==> src/rtl/medium_activity_monitor_pkg.sv <==
// Shared definitions for the medium activity monitor: FSM encodings and constants.
package medium_activity_monitor_pkg;

    typedef enum logic [1:0] {
        MAM_IDLE      = 2'd0,
        MAM_SINGLE    = 2'd1,
        MAM_COLLISION = 2'd2,
        MAM_HOLD      = 2'd3
    } mam_state_e;

    localparam logic TRUE  = 1'b1;
    localparam logic FALSE = 1'b0;

    localparam int unsigned HOLD_W = 8;

    // Collision is signalled both during overlap and during the stretch.
    function automatic logic is_col_state(input mam_state_e s);
        return (s == MAM_COLLISION) || (s == MAM_HOLD);
    endfunction

endpackage

==> src/rtl/mam_popcount_prio.sv <==
// Combinational count of active nodes plus the index of the lowest active node.
module mam_popcount_prio #(
    parameter int unsigned NODES = 16,
    parameter int unsigned ID_W  = 4,
    parameter int unsigned CNT_W = 5
) (
    input  logic [NODES-1:0] act_q,
    output logic [CNT_W-1:0] n_c,
    output logic [ID_W-1:0]  idx_c
);

    // Scan high to low so the last hit is the lowest set bit.
    always_comb begin
        n_c   = '0;
        idx_c = '0;
        for (int i = int'(NODES) - 1; i >= 0; i--) begin
            n_c = n_c + CNT_W'(act_q[i]);
            if (act_q[i]) begin
                idx_c = ID_W'(i);
            end
        end
    end

endmodule

==> src/rtl/medium_activity_monitor.sv <==
// Registered collision/carrier arbiter for the shared 10BASE-T1S mixing segment.
// Optional MEDIUM_STATS_EN adds saturating frame and collision counters.
module medium_activity_monitor
    import medium_activity_monitor_pkg::*;
#(
    parameter int unsigned NODES    = 16,
    parameter int unsigned ID_W     = 4,
    parameter int unsigned CNT_W    = 5,
    parameter int unsigned COL_HOLD = 4
) (
    input  logic             clk,
    input  logic             reset_n,
    input  logic [NODES-1:0] tx_activity,
    output logic             collision,
    output logic             carrier_sense,
    output logic [ID_W-1:0]  owner_id,
    output logic             owner_valid,
    output logic             tx_done,
    output logic             handoff
`ifdef MEDIUM_STATS_EN
    ,
    output logic [15:0]      frame_count,
    output logic [15:0]      collision_count
`endif
);

    logic [NODES-1:0] act_q;
    logic [CNT_W-1:0] n_c;
    logic [ID_W-1:0]  idx_c;
    mam_state_e       state_q, state_d;
    logic [ID_W-1:0]  owner_d;
    logic [HOLD_W-1:0] hold_q, hold_d;
    logic             done_d, handoff_d, enter_col_d;
    logic             n_zero, n_one, n_multi;

    always_ff @(posedge clk or negedge reset_n) begin
        if (!reset_n) begin
            act_q <= '0;
        end else begin
            act_q <= tx_activity;
        end
    end

    mam_popcount_prio #(
        .NODES (NODES),
        .ID_W  (ID_W),
        .CNT_W (CNT_W)
    ) u_popcount (
        .act_q (act_q),
        .n_c   (n_c),
        .idx_c (idx_c)
    );

    assign n_zero  = (n_c == '0);
    assign n_one   = (n_c == CNT_W'(1));
    assign n_multi = !n_zero && !n_one;

    // Next-state, owner tracking and pulse qualification.
    always_comb begin
        state_d     = state_q;
        owner_d     = owner_id;
        hold_d      = hold_q;
        done_d      = FALSE;
        handoff_d   = FALSE;
        enter_col_d = FALSE;
        case (state_q)
            MAM_IDLE: begin
                if (n_one) begin
                    state_d = MAM_SINGLE;
                    owner_d = idx_c;
                end else if (n_multi) begin
                    state_d     = MAM_COLLISION;
                    enter_col_d = TRUE;
                end
            end
            MAM_SINGLE: begin
                if (n_zero) begin
                    state_d = MAM_IDLE;
                    done_d  = TRUE;
                end else if (n_one) begin
                    if (idx_c != owner_id) begin
                        owner_d   = idx_c;
                        handoff_d = TRUE;
                    end
                end else begin
                    state_d     = MAM_COLLISION;
                    enter_col_d = TRUE;
                end
            end
            MAM_COLLISION: begin
                if (!n_multi) begin
                    state_d = MAM_HOLD;
                    hold_d  = HOLD_W'(COL_HOLD - 1);
                end
            end
            MAM_HOLD: begin
                if (n_multi) begin
                    state_d = MAM_COLLISION;
                end else if (hold_q != '0) begin
                    hold_d = hold_q - HOLD_W'(1);
                end else if (n_zero) begin
                    state_d = MAM_IDLE;
                end else begin
                    state_d = MAM_SINGLE;
                    owner_d = idx_c;
                end
            end
            default: state_d = MAM_IDLE;
        endcase
    end

    always_ff @(posedge clk or negedge reset_n) begin
        if (!reset_n) begin
            state_q       <= MAM_IDLE;
            hold_q        <= '0;
            owner_id      <= '0;
            collision     <= 1'b0;
            carrier_sense <= 1'b0;
            owner_valid   <= 1'b0;
            tx_done       <= 1'b0;
            handoff       <= 1'b0;
        end else begin
            state_q       <= state_d;
            hold_q        <= hold_d;
            owner_id      <= owner_d;
            collision     <= is_col_state(state_d);
            carrier_sense <= !n_zero;
            owner_valid   <= (state_d == MAM_SINGLE);
            tx_done       <= done_d;
            handoff       <= handoff_d;
        end
    end

`ifdef MEDIUM_STATS_EN
    // Saturating event counters; HOLD->COLLISION re-entry is not a new collision.
    always_ff @(posedge clk or negedge reset_n) begin
        if (!reset_n) begin
            frame_count     <= '0;
            collision_count <= '0;
        end else begin
            if ((done_d || handoff_d) && (frame_count != 16'hFFFF)) begin
                frame_count <= frame_count + 16'd1;
            end
            if (enter_col_d && (collision_count != 16'hFFFF)) begin
                collision_count <= collision_count + 16'd1;
            end
        end
    end
`endif

endmodule
==> config.mk <==
export PLATFORM = ihp-sg13g2
export DESIGN_NAME = medium_activity_monitor
export DESIGN_NICKNAME = d
export VERILOG_FILES = /design/src/rtl/medium_activity_monitor_pkg.sv /design/src/rtl/mam_popcount_prio.sv /design/src/rtl/medium_activity_monitor.sv
export SDC_FILE = /design/constraint.sdc
export NUM_CORES = 1
export LEC_CHECK = 0
export ABC_CLOCK_PERIOD_IN_PS = 7450
export BUFFER_PORTS_ARGS = -buffer_cell sg13g2_buf_2
export CAP_MARGIN = 5
export CORE_MARGIN = 20
export CORE_UTILIZATION = 40
export CTS_CLUSTER_SIZE = 4
export DETAILED_ROUTE_END_ITERATION = 7
export SYNTH_ARGS = -nofsm -noshare
export SYNTH_HDL_FRONTEND = slang
export SYNTH_HIERARCHICAL = 1
export SYNTH_SLANG_ARGS = --single-unit
==> constraint.sdc <==
create_clock -name clk -period 7.45 [get_ports clk]
set_input_delay 1.1175 -clock clk [delete_from_list [all_inputs] [get_ports clk]]
set_output_delay 1.1175 -clock clk [all_outputs]
set_load 0.02 [all_outputs]
==> summary.log, run 1 <==
INFO  setup_path     crit_path_end_kind=flip-flop
INFO  routing        drtAntennaViolNets=0
INFO  logic_synthesis synth.top_cell.area_share=0.453
INFO  die            floorplan.die.height=136um
INFO  setup_path     timing.rr.end=owner_id[0]$_DFFE_PN0P_
INFO  timing         rsz0062_at_grt=false
INFO  logic_synthesis postSynthRegisterBits=34
INFO  worst_hold_path min_path_cells=2
INFO  routing        detailedRoute.firstIterationViolations=95
INFO  die            initial_utilization=0.424
INFO  grt            via_count_of_the_first_global_routing_pass=1831
INFO  final_layout   post-route-cell-area=0.00408mm^2
INFO  setup_path     worst-r2r-setup-slack=4730ps
INFO  worst_hold_path hold_path_class=reg -> reg
INFO  logic_synthesis synth.lib_cells_used.distinct=31
INFO  power          power_density=123mW/mm^2
INFO  flow_run       max-cap-violations=0
INFO  logic_synthesis synth_top_area_cell=sg13g2_dfrbpq_1
INFO  timing         skew=5.43ps
INFO  placement      place_congestion=0.492
INFO  logic_synthesis yosysWarnings=4
INFO  die            floorplan.tapcells=0
INFO  final_layout   utilization=0.471
INFO  power          p_leak=301nW
INFO  clocking       cts.root.buffer_cell=sg13g2_buf_4
INFO  clocking       clock_latency=220ps
INFO  clocking       cts_setup_buffers=0
INFO  placement      hpwl=4.84mm
INFO  die            fp.coreArea=0.00867mm^2
INFO  die            ios=27
INFO  setup_path     r2r.worst_path.cells=14
INFO  routing        drt_wl_total=6.16mm
INFO  grt            grtUsageTotal=0.0512
INFO  setup_path     worstSetupStartpointType=flip-flop
INFO  grt            grt_pass1_wl=10.4mm
INFO  grt            metal2_usage=0.120
INFO  clocking       cts_tree=built
INFO  power          switching_power=0.000127W
INFO  power          power.switching_fraction=0.253
INFO  routing        detail_route.drc_violations=0
INFO  timing         worst_hold_margin=307ps
INFO  setup_path     setup.worst_path.start=act_q[1]$_DFF_PN0_
INFO  logic_synthesis synth.top_cells.by_count=sg13g2_dfrbpq_1 (34), sg13g2_inv_1 (19), sg13g2_nand2_1 (17), sg13g2_o21ai_1 (17), sg13g2_nor2_1 (16)
INFO  timing         drv_fanout=0
INFO  setup_path     worst_path_max_delay_cell=sg13g2_nor4_2
INFO  routing        via_per_inst=6.16
INFO  die            fp.dieArea=0.0185mm^2
INFO  setup_path     critical_path.cell_chain=buf_1 > or2_1 > a21oi_1 > or3_2 > a21o_2 > a21o_1 > nand3_1 > nand2_1 > a221oi_1 > mux2_1 > nor4_2 > nand2_1 > a21oi_2 > mux2_1
INFO  routing        post_drt_wl_per_cell=22.3um
INFO  logic_synthesis post_synth_main_area_contributors=sg13g2_dfrbpq_1 (45%), sg13g2_xnor2_1 (5.9%), sg13g2_o21ai_1 (4.2%)
INFO  power          total_power=0.000501W
INFO  clocking       cts-root-to-sink-buffers=2
INFO  timing         timing.fmax=367MHz
INFO  placement      buffer_ports.inserted=26
INFO  power          seq_power_share=0.581
INFO  die            die_width=136um
INFO  timing         fin_crit_sh=0.366
INFO  timing         worstMarginPinSlew=327ps
INFO  grt            antenna_found_initial=0
INFO  setup_path     r2r_start=act_q[1]$_DFF_PN0_
INFO  final_layout   number_of_diodes=0
INFO  grt            overflow=0
INFO  grt            gr-max-usage-layer=Metal2
INFO  logic_synthesis yosys.cell_count.top_type=sg13g2_dfrbpq_1
INFO  routing        metal3_wirelength=2.92mm
INFO  status         outcome=completed
INFO  clocking       cts-hold-fix-buffers=0
INFO  setup_path     slowest_delay=310ps
INFO  routing        first_pass_iters=4
INFO  timing         finalHoldViolations=0
INFO  clocking       post_cts.resized_instances=0
INFO  setup_path     critical_path_class=reg -> reg
INFO  clocking       cts.reportedPaths.clkPinSlew=40ps
INFO  setup_path     arrival=2830ps
INFO  grt            globalRoutemetal4Util=0
INFO  routing        wl_metal2=3.11mm
INFO  logic_synthesis ys_dominant_reg_cell=sg13g2_dfrbpq_1
INFO  timing         timing.max_slew.rel_slack=0.870
INFO  power          fraction_of_power_consumed_by_combinational_cells=0.240
INFO  timing         report.final.slew_viol_count=0
INFO  routing        route.vias.total=1706
INFO  setup_path     top_family_by_delay_on_critical_path=simple AND/OR/NAND/NOR gates
INFO  grt            grt_start_max_net_pins=9
INFO  die            fp-row-count=24
INFO  logic_synthesis yosysSeqAreaShare=0.453
INFO  worst_hold_path hold_path_end=hold_q[6]$_DFFE_PN0P_
INFO  timing         timing.setup.tns=0ps
INFO  grt            use_metal3=0.0884
INFO  clocking       clock_buffer_count_from_cts=9
INFO  routing        route.metal4.wl=137um
INFO  logic_synthesis synthesis.area=0.00368mm^2
INFO  clocking       cts-htree-levels=3
INFO  timing         setup_viol=0
INFO  final_layout   area.growth.synth_to_final=10.9%
INFO  placement      detailed_place.area=0.00392mm^2
INFO  final_layout   ratio_of_cells_with_drive_above_1_in_the_final_layout=0.162
INFO  logic_synthesis post_synth.cell_area_avg=15.8um^2
INFO  setup_path     critical_path_peak_fanout=8
INFO  power          clock_power_share=0.179
INFO  logic_synthesis post_synth_inst_count=233
INFO  setup_path     worstPathBufferInverterCount=1
INFO  power          irDropWorstVdd=0.000881V
INFO  timing         shortest_period_the_worst_path_allows=2720ps
INFO  setup_path     critical_path_required=7550ps
INFO  logic_synthesis number_of_nets_produced_by_synthesis=251
INFO  power          internal_power_of_the_cells=0.000374W
INFO  final_layout   design.final.nets=291
INFO  clocking       cts_num_sinks=34
INFO  worst_hold_path worst_hold_startpoint=hold_q[6]$_DFFE_PN0P_
[cell type report]
type	instances	area, um^2
clock buffer	9	131
clock inverter	6	32.7
fill	535	4590
inverter	19	103
multi-input combinational	175	1850
sequential	34	1670
timing repair buffer	34	294
[cell families (layout without fill, tap and decap cells)]
family          count (synthesis)  count (layout)  synth area share
buf+inv                        24              68            0.0434
compound gates                 50              50             0.140
xor+xnor                       22              22            0.0868
simple gates                   96              96             0.243
flops                          34              34             0.453
mux                             7               7            0.0345
[cell usage in the layout (no fill, tap or decap), types with 7 or more instances in the layout]
cell and count:
sg13g2_a21o_1 7, sg13g2_a21oi_1 15, sg13g2_a22oi_1 7, sg13g2_buf_1 8
sg13g2_buf_2 26, sg13g2_buf_4 9, sg13g2_dfrbpq_1 34, sg13g2_inv_1 25
sg13g2_mux2_1 7, sg13g2_nand2_1 17, sg13g2_nand2b_1 8, sg13g2_nand3_1 14
sg13g2_nor2_1 16, sg13g2_nor3_1 12, sg13g2_o21ai_1 17, sg13g2_xnor2_1 15
sg13g2_xor2_1 7
[metal layers]
layer	vias to the layer above	share of wire
Metal1	925	-
Metal2	750	0.50
Metal3	31	0.47
Metal4	0	0.022
Metal5	-	0
[registers in the layout, summed over array words and instances, names as in the netlist]
name,flops
act_q,16
carrier_sense,1
handoff,1
hold_q,8
owner_id,4
owner_valid,1
state_q,2
tx_done,1
[power by group through the flow]
stage                     Combinational, W  Clock [W]  Sequential [W]
after CTS                         0.000120  0.0000926        0.000291
after global routing              0.000134  0.0000990        0.000293
after detailed placement          0.000119          0        0.000294
after global placement            0.000117          0        0.000293
final                             0.000120  0.0000898        0.000291
after floorplan                  0.0000929          0        0.000291
[per-stage QoR]
step	setup WS, ps	cells
after floorplan	5070	233
after global placement	4790	262
after detailed placement	4750	262
after CTS	4740	277
after global routing	4490	277
final	4730	277
[worst register-to-register path: stages, from the launching register on]
cell and delay (ps):
sg13g2_dfrbpq_1 200, sg13g2_buf_1 160, sg13g2_or2_1 130, sg13g2_a21oi_1 90, sg13g2_or3_2 210, sg13g2_a21o_2 160
sg13g2_a21o_1 120, sg13g2_nand3_1 80, sg13g2_nand2_1 90, sg13g2_a221oi_1 270, sg13g2_mux2_1 230, sg13g2_nor4_2 310
sg13g2_nand2_1 190, sg13g2_a21oi_2 170, sg13g2_mux2_1 190
[worst max-delay path by stage]
stage,endpoint,slack (ps),cells after the start
2_1_floorplan,hold_q[5]$_DFFE_PN0P_,5070,13
3_3_place_gp,owner_id[3]$_DFFE_PN0P_,4790,14
3_5_place_dp,owner_id[3]$_DFFE_PN0P_,4750,14
4_1_cts,hold_q[5]$_DFFE_PN0P_,4740,14
5_1_grt,owner_id[0]$_DFFE_PN0P_,4490,13
6_report,owner_id[0]$_DFFE_PN0P_,4730,14
Note: power is estimated with default switching activity, not from simulation.
==> run 2: changes to the inputs <==
--- a/config.mk
+++ b/config.mk
@@ -5,7 +5,7 @@
 export SDC_FILE = /design/constraint.sdc
 export NUM_CORES = 1
 export LEC_CHECK = 0
-export ABC_CLOCK_PERIOD_IN_PS = 7450
+export ABC_CLOCK_PERIOD_IN_PS = 2250
 export BUFFER_PORTS_ARGS = -buffer_cell sg13g2_buf_2
 export CAP_MARGIN = 5
 export CORE_MARGIN = 20
==> constraint.sdc (replaced) <==
create_clock -name clk -period 2.25 [get_ports clk]
set_input_delay 0.3375 -clock clk [delete_from_list [all_inputs] [get_ports clk]]
set_output_delay 0.3375 -clock clk [all_outputs]
set_load 0.02 [all_outputs]
==> run 2 against run 1 <==
Effect of this change: the flow now finishes with violations (setup timing); critical path type unchanged; register-to-register slack got worse by 4800 ps; routed wire length increased by 9.8%; non-clock buffer count grew 51; clock skew grew 2.8 ps; critical path depth up 6; power increased to 3.6 times the previous value; sequential power grew to 3.3 times the previous value; worst setup slack got worse by 4800 ps; first-iteration DRC count is 59% higher; largest power group unchanged.
==> summary.log, run 2 (synthesis gave the netlist of run 1 again) <==
INFO  status         outcome=finished, violations left [was completed]
INFO  timing         worstMarginPinSlew=300ps [was 327 ps]
INFO  die            fp.coreArea=0.00867mm^2 [unchanged]
INFO  final_layout   mostFrequentLayoutCells=sg13g2_buf_1 (54), sg13g2_buf_2 (31), sg13g2_dfrbpq_1 (29) [was sg13g2_dfrbpq_1 (34), sg13g2_buf_2 (26), sg13g2_inv_1 (25)]
INFO  timing         timing.fmax=431MHz [was 367 MHz]
INFO  setup_path     critical_path_class=reg -> reg [unchanged]
INFO  routing        drtAntennaViolNets=0 [unchanged]
INFO  worst_hold_path hold_path_class=in -> reg [was reg -> reg]
INFO  clocking       cts.root.buffer_cell=sg13g2_buf_4 [unchanged]
INFO  die            die_width=136um [unchanged]
INFO  clocking       cts_tree=built [unchanged]
INFO  final_layout   top_regs=act_q: 16 flops, hold_q: 8 flops, owner_id: 4 flops [unchanged]
INFO  setup_path     crit_path_end_kind=flip-flop [unchanged]
INFO  routing        metal3_wirelength=2.89mm [was 2.92 mm]
INFO  placement      place_congestion=0.487 [was 0.492]
INFO  grt            via_count_of_the_first_global_routing_pass=1838 [was 1831]
INFO  timing         shortest_period_the_worst_path_allows=2320ps [was 2720 ps]
INFO  final_layout   final_common_cell=sg13g2_buf_1 [was sg13g2_dfrbpq_1]
INFO  setup_path     r2r.worst_path.cells=20 [was 14]
INFO  timing         timing.final.ws_setup=-68.0ps [was 4730 ps]
INFO  final_layout   design.final.nets=342 [was 291]
INFO  routing        drt_wl_total=6.77mm [was 6.16 mm]
INFO  grt            grtUsageTotal=0.0540 [was 0.0512]
INFO  power          irDropWorstVdd=0.00279V [was 0.000881 V]
INFO  final_layout   largest_reg_flops=16 [unchanged]
INFO  flow_run       max-cap-violations=0 [unchanged]
INFO  timing         skew=8.23ps [was 5.43 ps]
INFO  status         violations_in_the_final_reports=setup timing
INFO  setup_path     critical_path.cell_chain=a21o_1 > a22oi_1 > o21ai_1 > buf_2 > a22oi_1 > nor3_1 > o21ai_1 > buf_2 > buf_1 > buf_1 > nor2_1 > nor2_1 > mux2_1 > nor4_2 > buf_2 > buf_1 > nand2_2 > nor2b_2 > buf_8 > a21o_1 [was buf_1 > or2_1 > a21oi_1 > or3_2 > a21o_2 > a21o_1 > nand3_1 > nand2_1 > a221oi_1 > mux2_1 > nor4_2 > nand2_1 > a21oi_2 > mux2_1]
INFO  final_layout   area.growth.synth_to_final=22.8% [was 10.9%]
INFO  grt            grt_start_max_net_pins=9 [unchanged]
INFO  grt            grt_pass1_wl=10.9mm [was 10.4 mm]
INFO  worst_hold_path min_path_cells=1 [was 2]
INFO  timing         finalHoldViolations=0 [unchanged]
INFO  routing        first_pass_iters=4 [unchanged]
INFO  timing         drv_fanout=0 [unchanged]
INFO  setup_path     worstSetupStartpointType=flip-flop [unchanged]
INFO  timing         report.final.slew_viol_count=0 [unchanged]
INFO  clocking       clock_buffer_count_from_cts=9 [unchanged]
INFO  die            floorplan.die.height=136um [unchanged]
INFO  clocking       cts-hold-fix-buffers=0 [unchanged]
INFO  clocking       cts_num_sinks=34 [unchanged]
INFO  grt            overflow=0 [unchanged]
INFO  placement      hpwl=5.22mm [was 4.84 mm]
INFO  final_layout   post-route-cell-area=0.00452mm^2 [was 0.00408 mm^2]
INFO  routing        route.metal4.wl=173um [was 137 um]
INFO  clocking       cts-root-to-sink-buffers=2 [unchanged]
INFO  clocking       cts.reportedPaths.clkPinSlew=50ps [was 40 ps]
INFO  die            initial_utilization=0.424 [unchanged]
INFO  setup_path     arrival=2430ps [was 2830 ps]
INFO  grt            antenna_found_initial=0 [unchanged]
INFO  die            fp-row-count=24 [unchanged]
INFO  timing         timing.max_slew.rel_slack=0.880 [was 0.870]
INFO  final_layout   top_register=act_q [unchanged]
INFO  routing        detailedRoute.firstIterationViolations=151 [was 95]
INFO  placement      buffer_ports.inserted=26 [unchanged]
INFO  setup_path     critical_path_required=2370ps [was 7550 ps]
INFO  die            ios=27 [unchanged]
INFO  routing        detail_route.drc_violations=0 [unchanged]
INFO  setup_path     worst_path_max_delay_cell=sg13g2_dfrbpq_2 [was sg13g2_nor4_2]
INFO  setup_path     critical_path_peak_fanout=5 [was 8]
INFO  die            floorplan.tapcells=0 [unchanged]
INFO  timing         setup_viol=13 [was 0]
INFO  final_layout   number_of_diodes=0 [unchanged]
INFO  timing         rsz0062_at_grt=true [was false]
INFO  routing        wl_metal2=3.70mm [was 3.11 mm]
INFO  timing         fin_crit_sh=1.03 [was 0.366]
INFO  clocking       clock_latency=230ps [was 220 ps]
INFO  final_layout   ratio_of_cells_with_drive_above_1_in_the_final_layout=0.191 [was 0.162]
INFO  power          power_density=396mW/mm^2 [was 123 mW/mm^2]
INFO  routing        post_drt_wl_per_cell=20.6um [was 22.3 um]
INFO  setup_path     slowest_delay=200ps [was 310 ps]
INFO  timing         worst_hold_margin=199ps [was 307 ps]
INFO  die            fp.dieArea=0.0185mm^2 [unchanged]
INFO  power          p_leak=280nW [was 301 nW]
INFO  routing        route.vias.total=1879 [was 1706]
INFO  placement      detailed_place.area=0.00416mm^2 [was 0.00392 mm^2]
INFO  clocking       cts-htree-levels=3 [unchanged]
INFO  routing        via_per_inst=5.71 [was 6.16]
-- run 2: cell count changes in the layout (fill, tap and decap cells not counted), moves of 2 or more --
cell | previous run | this run
sg13g2_buf_1 | 8 | 54
sg13g2_buf_2 | 26 | 31
sg13g2_dfrbpq_1 | 34 | 29
sg13g2_nand2_2 | 0 | 2
sg13g2_nand2_1 | 17 | 15
sg13g2_dfrbpq_2 | 0 | 5
-- run 2: metal layers --
| metal | up-vias | share of wire | global-route usage |
|---|---|---|---|
| Metal1 | 1026 | - | - |
| Metal2 | 810 | 0.55 | 0.139 |
| Metal3 | 43 | 0.43 | 0.0839 |
| Metal4 | 0 | 0.026 | 0 |
| Metal5 | - | 0 | 0 |
-- run 2: report_power, final --
| part | switching [W] | internal (W) |
|---|---|---|
| Clock | 0.000145 | 0.000159 |
| Sequential | 0.0000519 | 0.000909 |
| Combinational | 0.000265 | 0.000257 |
-- run 2: timing repair --
action,in CTS,in global routing
setup buffers,12,9
setup endpoints to repair,12,17
pin swaps,6,17
gates cloned,0,0
resized for setup,1,8
-- run 2: worst max-delay path: cells and delay by family, from the launching register on --
kind	cells	cell delay [ps]
flops	1	200
compound gates	6	740
simple gates	6	460
mux	1	130
buf+inv	7	660
-- run 2: stage by stage --
| stage | instances | worst slack [ps] | power, W | TNS (ps) | util |
|---|---|---|---|---|---|
| floorplan | 233 | -27.6 | 0.00128 | -54.0 | - |
| global placement | 293 | -32.9 | 0.00141 | -102 | 0.480 |
| detailed placement | 293 | -95.1 | 0.00142 | -659 | 0.480 |
| CTS | 321 | -17.7 | 0.00175 | -17.7 | 0.510 |
| global route | 329 | -236 | 0.00188 | -2960 | 0.521 |
| finish | 329 | -68.0 | 0.00179 | -553 | 0.521 |
-- run 2: final timing paths --
check	slack (ps)	from	to
max	-70	act_q[13]$_DFF_PN0_	hold_q[0]$_DFFE_PN0P_
min reg2reg	320	hold_q[6]$_DFFE_PN0P_	hold_q[6]$_DFFE_PN0P_
max reg2reg	-70	act_q[13]$_DFF_PN0_	hold_q[0]$_DFFE_PN0P_
min	200	tx_activity[8]	act_q[8]$_DFF_PN0_
max in group asynchronous	1590	reset_n	act_q[11]$_DFF_PN0_
min in group asynchronous	370	reset_n	hold_q[7]$_DFFE_PN0P_
-- run 2: layout make-up --
type                            count  area (um^2)
Fill cell                         515         4150
Multi-Input combinational cell    175         1880
Sequential cell                    34         1670
Timing Repair Buffer               85          689
Clock buffer                       10          138
Inverter                           19          103
Clock inverter                      6         32.7
==> run 3: changes to the inputs <==
--- a/config.mk
+++ b/config.mk
@@ -10,9 +10,9 @@
 export CAP_MARGIN = 5
 export CORE_MARGIN = 20
 export CORE_UTILIZATION = 40
-export CTS_CLUSTER_SIZE = 4
+export CTS_CLUSTER_SIZE = 6
 export DETAILED_ROUTE_END_ITERATION = 7
+export GPL_ROUTABILITY_DRIVEN = 0
 export SYNTH_ARGS = -nofsm -noshare
 export SYNTH_HDL_FRONTEND = slang
-export SYNTH_HIERARCHICAL = 1
 export SYNTH_SLANG_ARGS = --single-unit
==> run 3 against run 2 <==
Effect of this change: the flow now finishes without violations; highest routed layer unchanged; critical path type unchanged; final area increased by 3.7%; clock-buffer cell count shrank 1; global-route usage grew 0.14 points; routed wire length grew 16%; synthesized area rose by 14%; non-clock buffer count shrank 28; flip-flop and latch count unchanged.
==> summary.log, run 3 <==
INFO  setup_path     timing.rr.end=owner_id[0]$_DFFE_PN0P_ [was hold_q[0]$_DFFE_PN0P_]
INFO  final_layout   design.final.nets=354 [was 342]
INFO  timing         worstMarginPinSlew=331ps [was 300 ps]
INFO  clocking       clock_buffer_count_from_cts=9 [unchanged]
INFO  setup_path     critical_path_peak_fanout=5 [unchanged]
INFO  power          p_leak=352nW [was 280 nW]
INFO  final_layout   mostFrequentLayoutCells=sg13g2_dfrbpq_1 (34), sg13g2_buf_2 (31), sg13g2_buf_1 (25) [was sg13g2_buf_1 (54), sg13g2_buf_2 (31), sg13g2_dfrbpq_1 (29)]
INFO  setup_path     arrival=2250ps [was 2430 ps]
INFO  timing         drv_fanout=0 [unchanged]
INFO  final_layout   multiInputGateArea=0.00229mm^2 [was 0.00188 mm^2]
INFO  final_layout   largest_reg_flops=16 [unchanged]
INFO  final_layout   top_register=act_q [unchanged]
INFO  final_layout   layoutNonFillerInstCount=340 [was 329]
INFO  die            initial_utilization=0.419 [was 0.424]
INFO  routing        drtAntennaViolNets=0 [unchanged]
INFO  grt            antenna_found_initial=0 [unchanged]
INFO  setup_path     worstSetupStartpointType=flip-flop [unchanged]
INFO  final_layout   area.growth.synth_to_final=11.9% [was 22.8%]
INFO  die            ios=27 [unchanged]
INFO  logic_synthesis synthesis.area=0.00419mm^2 [was 0.00368 mm^2]
INFO  placement      placedCellCount=322 [was 293]
INFO  setup_path     critical_path_required=2360ps [was 2370 ps]
INFO  placement      preCtsSetupSlack=21.9ps [was -95.1 ps]
INFO  timing         fin_crit_sh=0.951 [was 1.03]
INFO  clocking       cts-root-to-sink-buffers=2 [unchanged]
INFO  routing        route.vias.total=2152 [was 1879]
INFO  grt            overflow=0 [unchanged]
INFO  die            fp-row-count=26 [was 24]
INFO  power          irDropWorstVdd=0.00252V [was 0.00279 V]
INFO  grt            grt_start_max_net_pins=9 [unchanged]
INFO  timing         timing.fmax=467MHz [was 431 MHz]
INFO  timing         timing.max_slew.rel_slack=0.868 [was 0.880]
INFO  final_layout   ff_latch_area=0.00167mm^2 [about the same]
INFO  logic_synthesis number_of_nets_produced_by_synthesis=297 [was 251]
INFO  final_layout   ratio_of_cells_with_drive_above_1_in_the_final_layout=0.141 [was 0.191]
INFO  clocking       clock_latency=230ps [about the same]
INFO  final_layout   final.fill_count=619 [was 515]
INFO  timing         shortest_period_the_worst_path_allows=2140ps [was 2320 ps]
INFO  routing        post_drt_wl_per_cell=23.0um [was 20.6 um]
INFO  clocking       cts_num_sinks=34 [unchanged]
INFO  clocking       cts.reportedPaths.clkPinSlew=50ps [about the same]
INFO  grt            via_count_of_the_first_global_routing_pass=2147 [was 1838]
INFO  clocking       cts-hold-fix-buffers=0 [unchanged]
INFO  logic_synthesis yosys.cell_count.top_type=sg13g2_dfrbpq_1 [unchanged]
INFO  placement      buffer_ports.inserted=26 [unchanged]
INFO  logic_synthesis post_synth.cell_area_avg=15.0um^2 [was 15.8 um^2]
INFO  logic_synthesis synth_top_area_cell=sg13g2_dfrbpq_1 [unchanged]
INFO  logic_synthesis synth.top_cell.area_share=0.398 [was 0.453]
INFO  timing         timing.final.ws_setup=110ps [was -68.0 ps]
INFO  die            fp.coreArea=0.0100mm^2 [was 0.00867 mm^2]
INFO  flow_run       max-cap-violations=0 [unchanged]
INFO  clocking       cts-htree-levels=3 [unchanged]
INFO  die            floorplan.die.height=142um [was 136 um]
INFO  setup_path     r2r_start=act_q[0]$_DFF_PN0_ [was act_q[13]$_DFF_PN0_]
INFO  power          power_density=326mW/mm^2 [was 396 mW/mm^2]
INFO  logic_synthesis post_synth_main_area_contributors=sg13g2_dfrbpq_1 (40%), sg13g2_xnor2_1 (5.9%), sg13g2_a21oi_1 (5.0%) [was sg13g2_dfrbpq_1 (45%), sg13g2_xnor2_1 (5.9%), sg13g2_o21ai_1 (4.2%)]
INFO  setup_path     crit_path_end_kind=flip-flop [unchanged]
INFO  status         outcome=completed [was finished, violations left]
INFO  logic_synthesis yosysSeqAreaShare=0.398 [was 0.453]
INFO  timing         worst_hold_margin=189ps [was 199 ps]
INFO  worst_hold_path hold_path_class=in -> reg [unchanged]
INFO  routing        via_per_inst=6.33 [was 5.71]
INFO  grt            grt_pass1_wl=12.5mm [was 10.9 mm]
INFO  clocking       cts_tree=built [unchanged]
INFO  logic_synthesis synth.top_cells.by_count=sg13g2_dfrbpq_1 (34), sg13g2_a21oi_1 (23), sg13g2_nor2_1 (22) [was sg13g2_dfrbpq_1 (34), sg13g2_inv_1 (19), sg13g2_nand2_1 (17), sg13g2_o21ai_1 (17), sg13g2_nor2_1 (16)]
INFO  logic_synthesis synth.lib_cells_used.distinct=34 [was 31]
INFO  timing         setup_viol=0 [was 13]
INFO  routing        first_pass_iters=5 [was 4]
INFO  timing         finalHoldViolations=0 [unchanged]
INFO  timing         report.final.slew_viol_count=0 [unchanged]
INFO  die            fp.dieArea=0.0202mm^2 [was 0.0185 mm^2]
INFO  logic_synthesis yosysWarnings=1 [was 4]
INFO  routing        metal3_wirelength=3.67mm [was 2.89 mm]
INFO  logic_synthesis post_synth_inst_count=279 [was 233]
INFO  setup_path     critical_path_class=reg -> reg [unchanged]
INFO  die            floorplan.tapcells=0 [unchanged]
INFO  setup_path     worstSetupEndpoint=owner_id[0]$_DFFE_PN0P_ [was hold_q[0]$_DFFE_PN0P_]
INFO  grt            grtUsageTotal=0.0554 [was 0.0540]
INFO  final_layout   final_common_cell=sg13g2_dfrbpq_1 [was sg13g2_buf_1]
INFO  timing         timing.setup.tns=0ps [was -553 ps]
INFO  setup_path     setup.worst_path.start=act_q[0]$_DFF_PN0_ [was act_q[13]$_DFF_PN0_]
INFO  routing        detail_route.drc_violations=0 [unchanged]
INFO  logic_synthesis postSynthRegisterBits=34 [unchanged]
INFO  timing         skew=11.3ps [was 8.23 ps]
INFO  routing        drt_wl_total=7.83mm [was 6.77 mm]
INFO  final_layout   top_regs=act_q: 16 flops, hold_q: 8 flops, owner_id: 4 flops [unchanged]
INFO  setup_path     r2r.worst_path.cells=14 [was 20]
INFO  die            die_width=142um [was 136 um]
INFO  routing        route.metal4.wl=226um [was 173 um]
INFO  routing        detailedRoute.firstIterationViolations=189 [was 151]
INFO  final_layout   number_of_diodes=0 [unchanged]
INFO  clocking       cts.root.buffer_cell=sg13g2_buf_4 [unchanged]
INFO  logic_synthesis ys_dominant_reg_cell=sg13g2_dfrbpq_1 [unchanged]
INFO  routing        wl_metal2=3.93mm [was 3.70 mm]
INFO  placement      hpwl=6.08mm [was 5.22 mm]
INFO  setup_path     worst-r2r-setup-slack=110ps [was -70 ps]
==> run 3: metrics by stage <==
stage	total power (W)	instance area [um^2]	utilization
floorplan	0.00113	4190	-
global placement	0.00121	4480	0.448
detailed placement	0.00121	4480	0.448
CTS	0.00152	4640	0.464
global route	0.00160	4680	0.468
finish	0.00153	4680	0.468
==> run 3: critical path, stage by stage (launching register included) <==
cell	delay (ps)
sg13g2_dfrbpq_1	230
sg13g2_xnor2_1	120
sg13g2_xnor2_1	110
sg13g2_buf_2	110
sg13g2_buf_1	90
sg13g2_xor2_1	130
sg13g2_buf_1	120
sg13g2_a221oi_1	110
sg13g2_buf_1	120
sg13g2_nor4_1	170
sg13g2_a21o_2	150
sg13g2_nand4_1	100
sg13g2_a221oi_1	150
sg13g2_buf_2	140
sg13g2_mux2_1	160
==> run 3: area by class of cell <==
cell class | count | area share
multi-input combinational | 218 | 0.489
inverter | 16 | 0.0186
sequential | 34 | 0.356
clock buffer | 9 | 0.0279
clock inverter | 6 | 0.00697
timing repair buffer | 57 | 0.102
==> run 3: cells by family (layout without fill, tap and decap cells) <==
group / after synthesis / after routing / synth area share
AOI/OAI and AO/OA: 68 / 68 / 0.171
xor gates and xnor gates: 19 / 19 / 0.0659
buffers and inverters: 27 / 88 / 0.0555
DFF: 34 / 34 / 0.398
muxes: 7 / 7 / 0.0303
and+or+nand+nor: 124 / 124 / 0.279
==> run 3: report_power, final <==
part	switching [W]	internal (W)
Sequential	0.0000288	0.000852
Clock	0.000150	0.000154
Combinational	0.000194	0.000146
==> run 3: what timing repair did <==
action	in CTS	in global routing
endpoints found under the setup margin	0	11
setup buffers	0	3
resized for setup	0	6
endpoints found under the hold margin	0	0
==> run 3: routing by layer <==
layer,part of all wire,track usage
Metal2,0.50,0.131
Metal3,0.47,0.0948
Metal4,0.029,0
Metal5,0,0
==> run 3: worst min path at each step <==
stage / from / endpoint / slack (ps) / cells past startpoint
after floorplan: hold_q[7]$_DFFE_PN0P_ / hold_q[7]$_DFFE_PN0P_ / 250 / 2
after global placement: hold_q[7]$_DFFE_PN0P_ / hold_q[7]$_DFFE_PN0P_ / 270 / 2
after detailed placement: hold_q[7]$_DFFE_PN0P_ / hold_q[7]$_DFFE_PN0P_ / 260 / 2
after CTS: tx_activity[5] / act_q[5]$_DFF_PN0_ / 180 / 1
after global routing: tx_activity[5] / act_q[5]$_DFF_PN0_ / 160 / 1
final: tx_activity[5] / act_q[5]$_DFF_PN0_ / 190 / 1
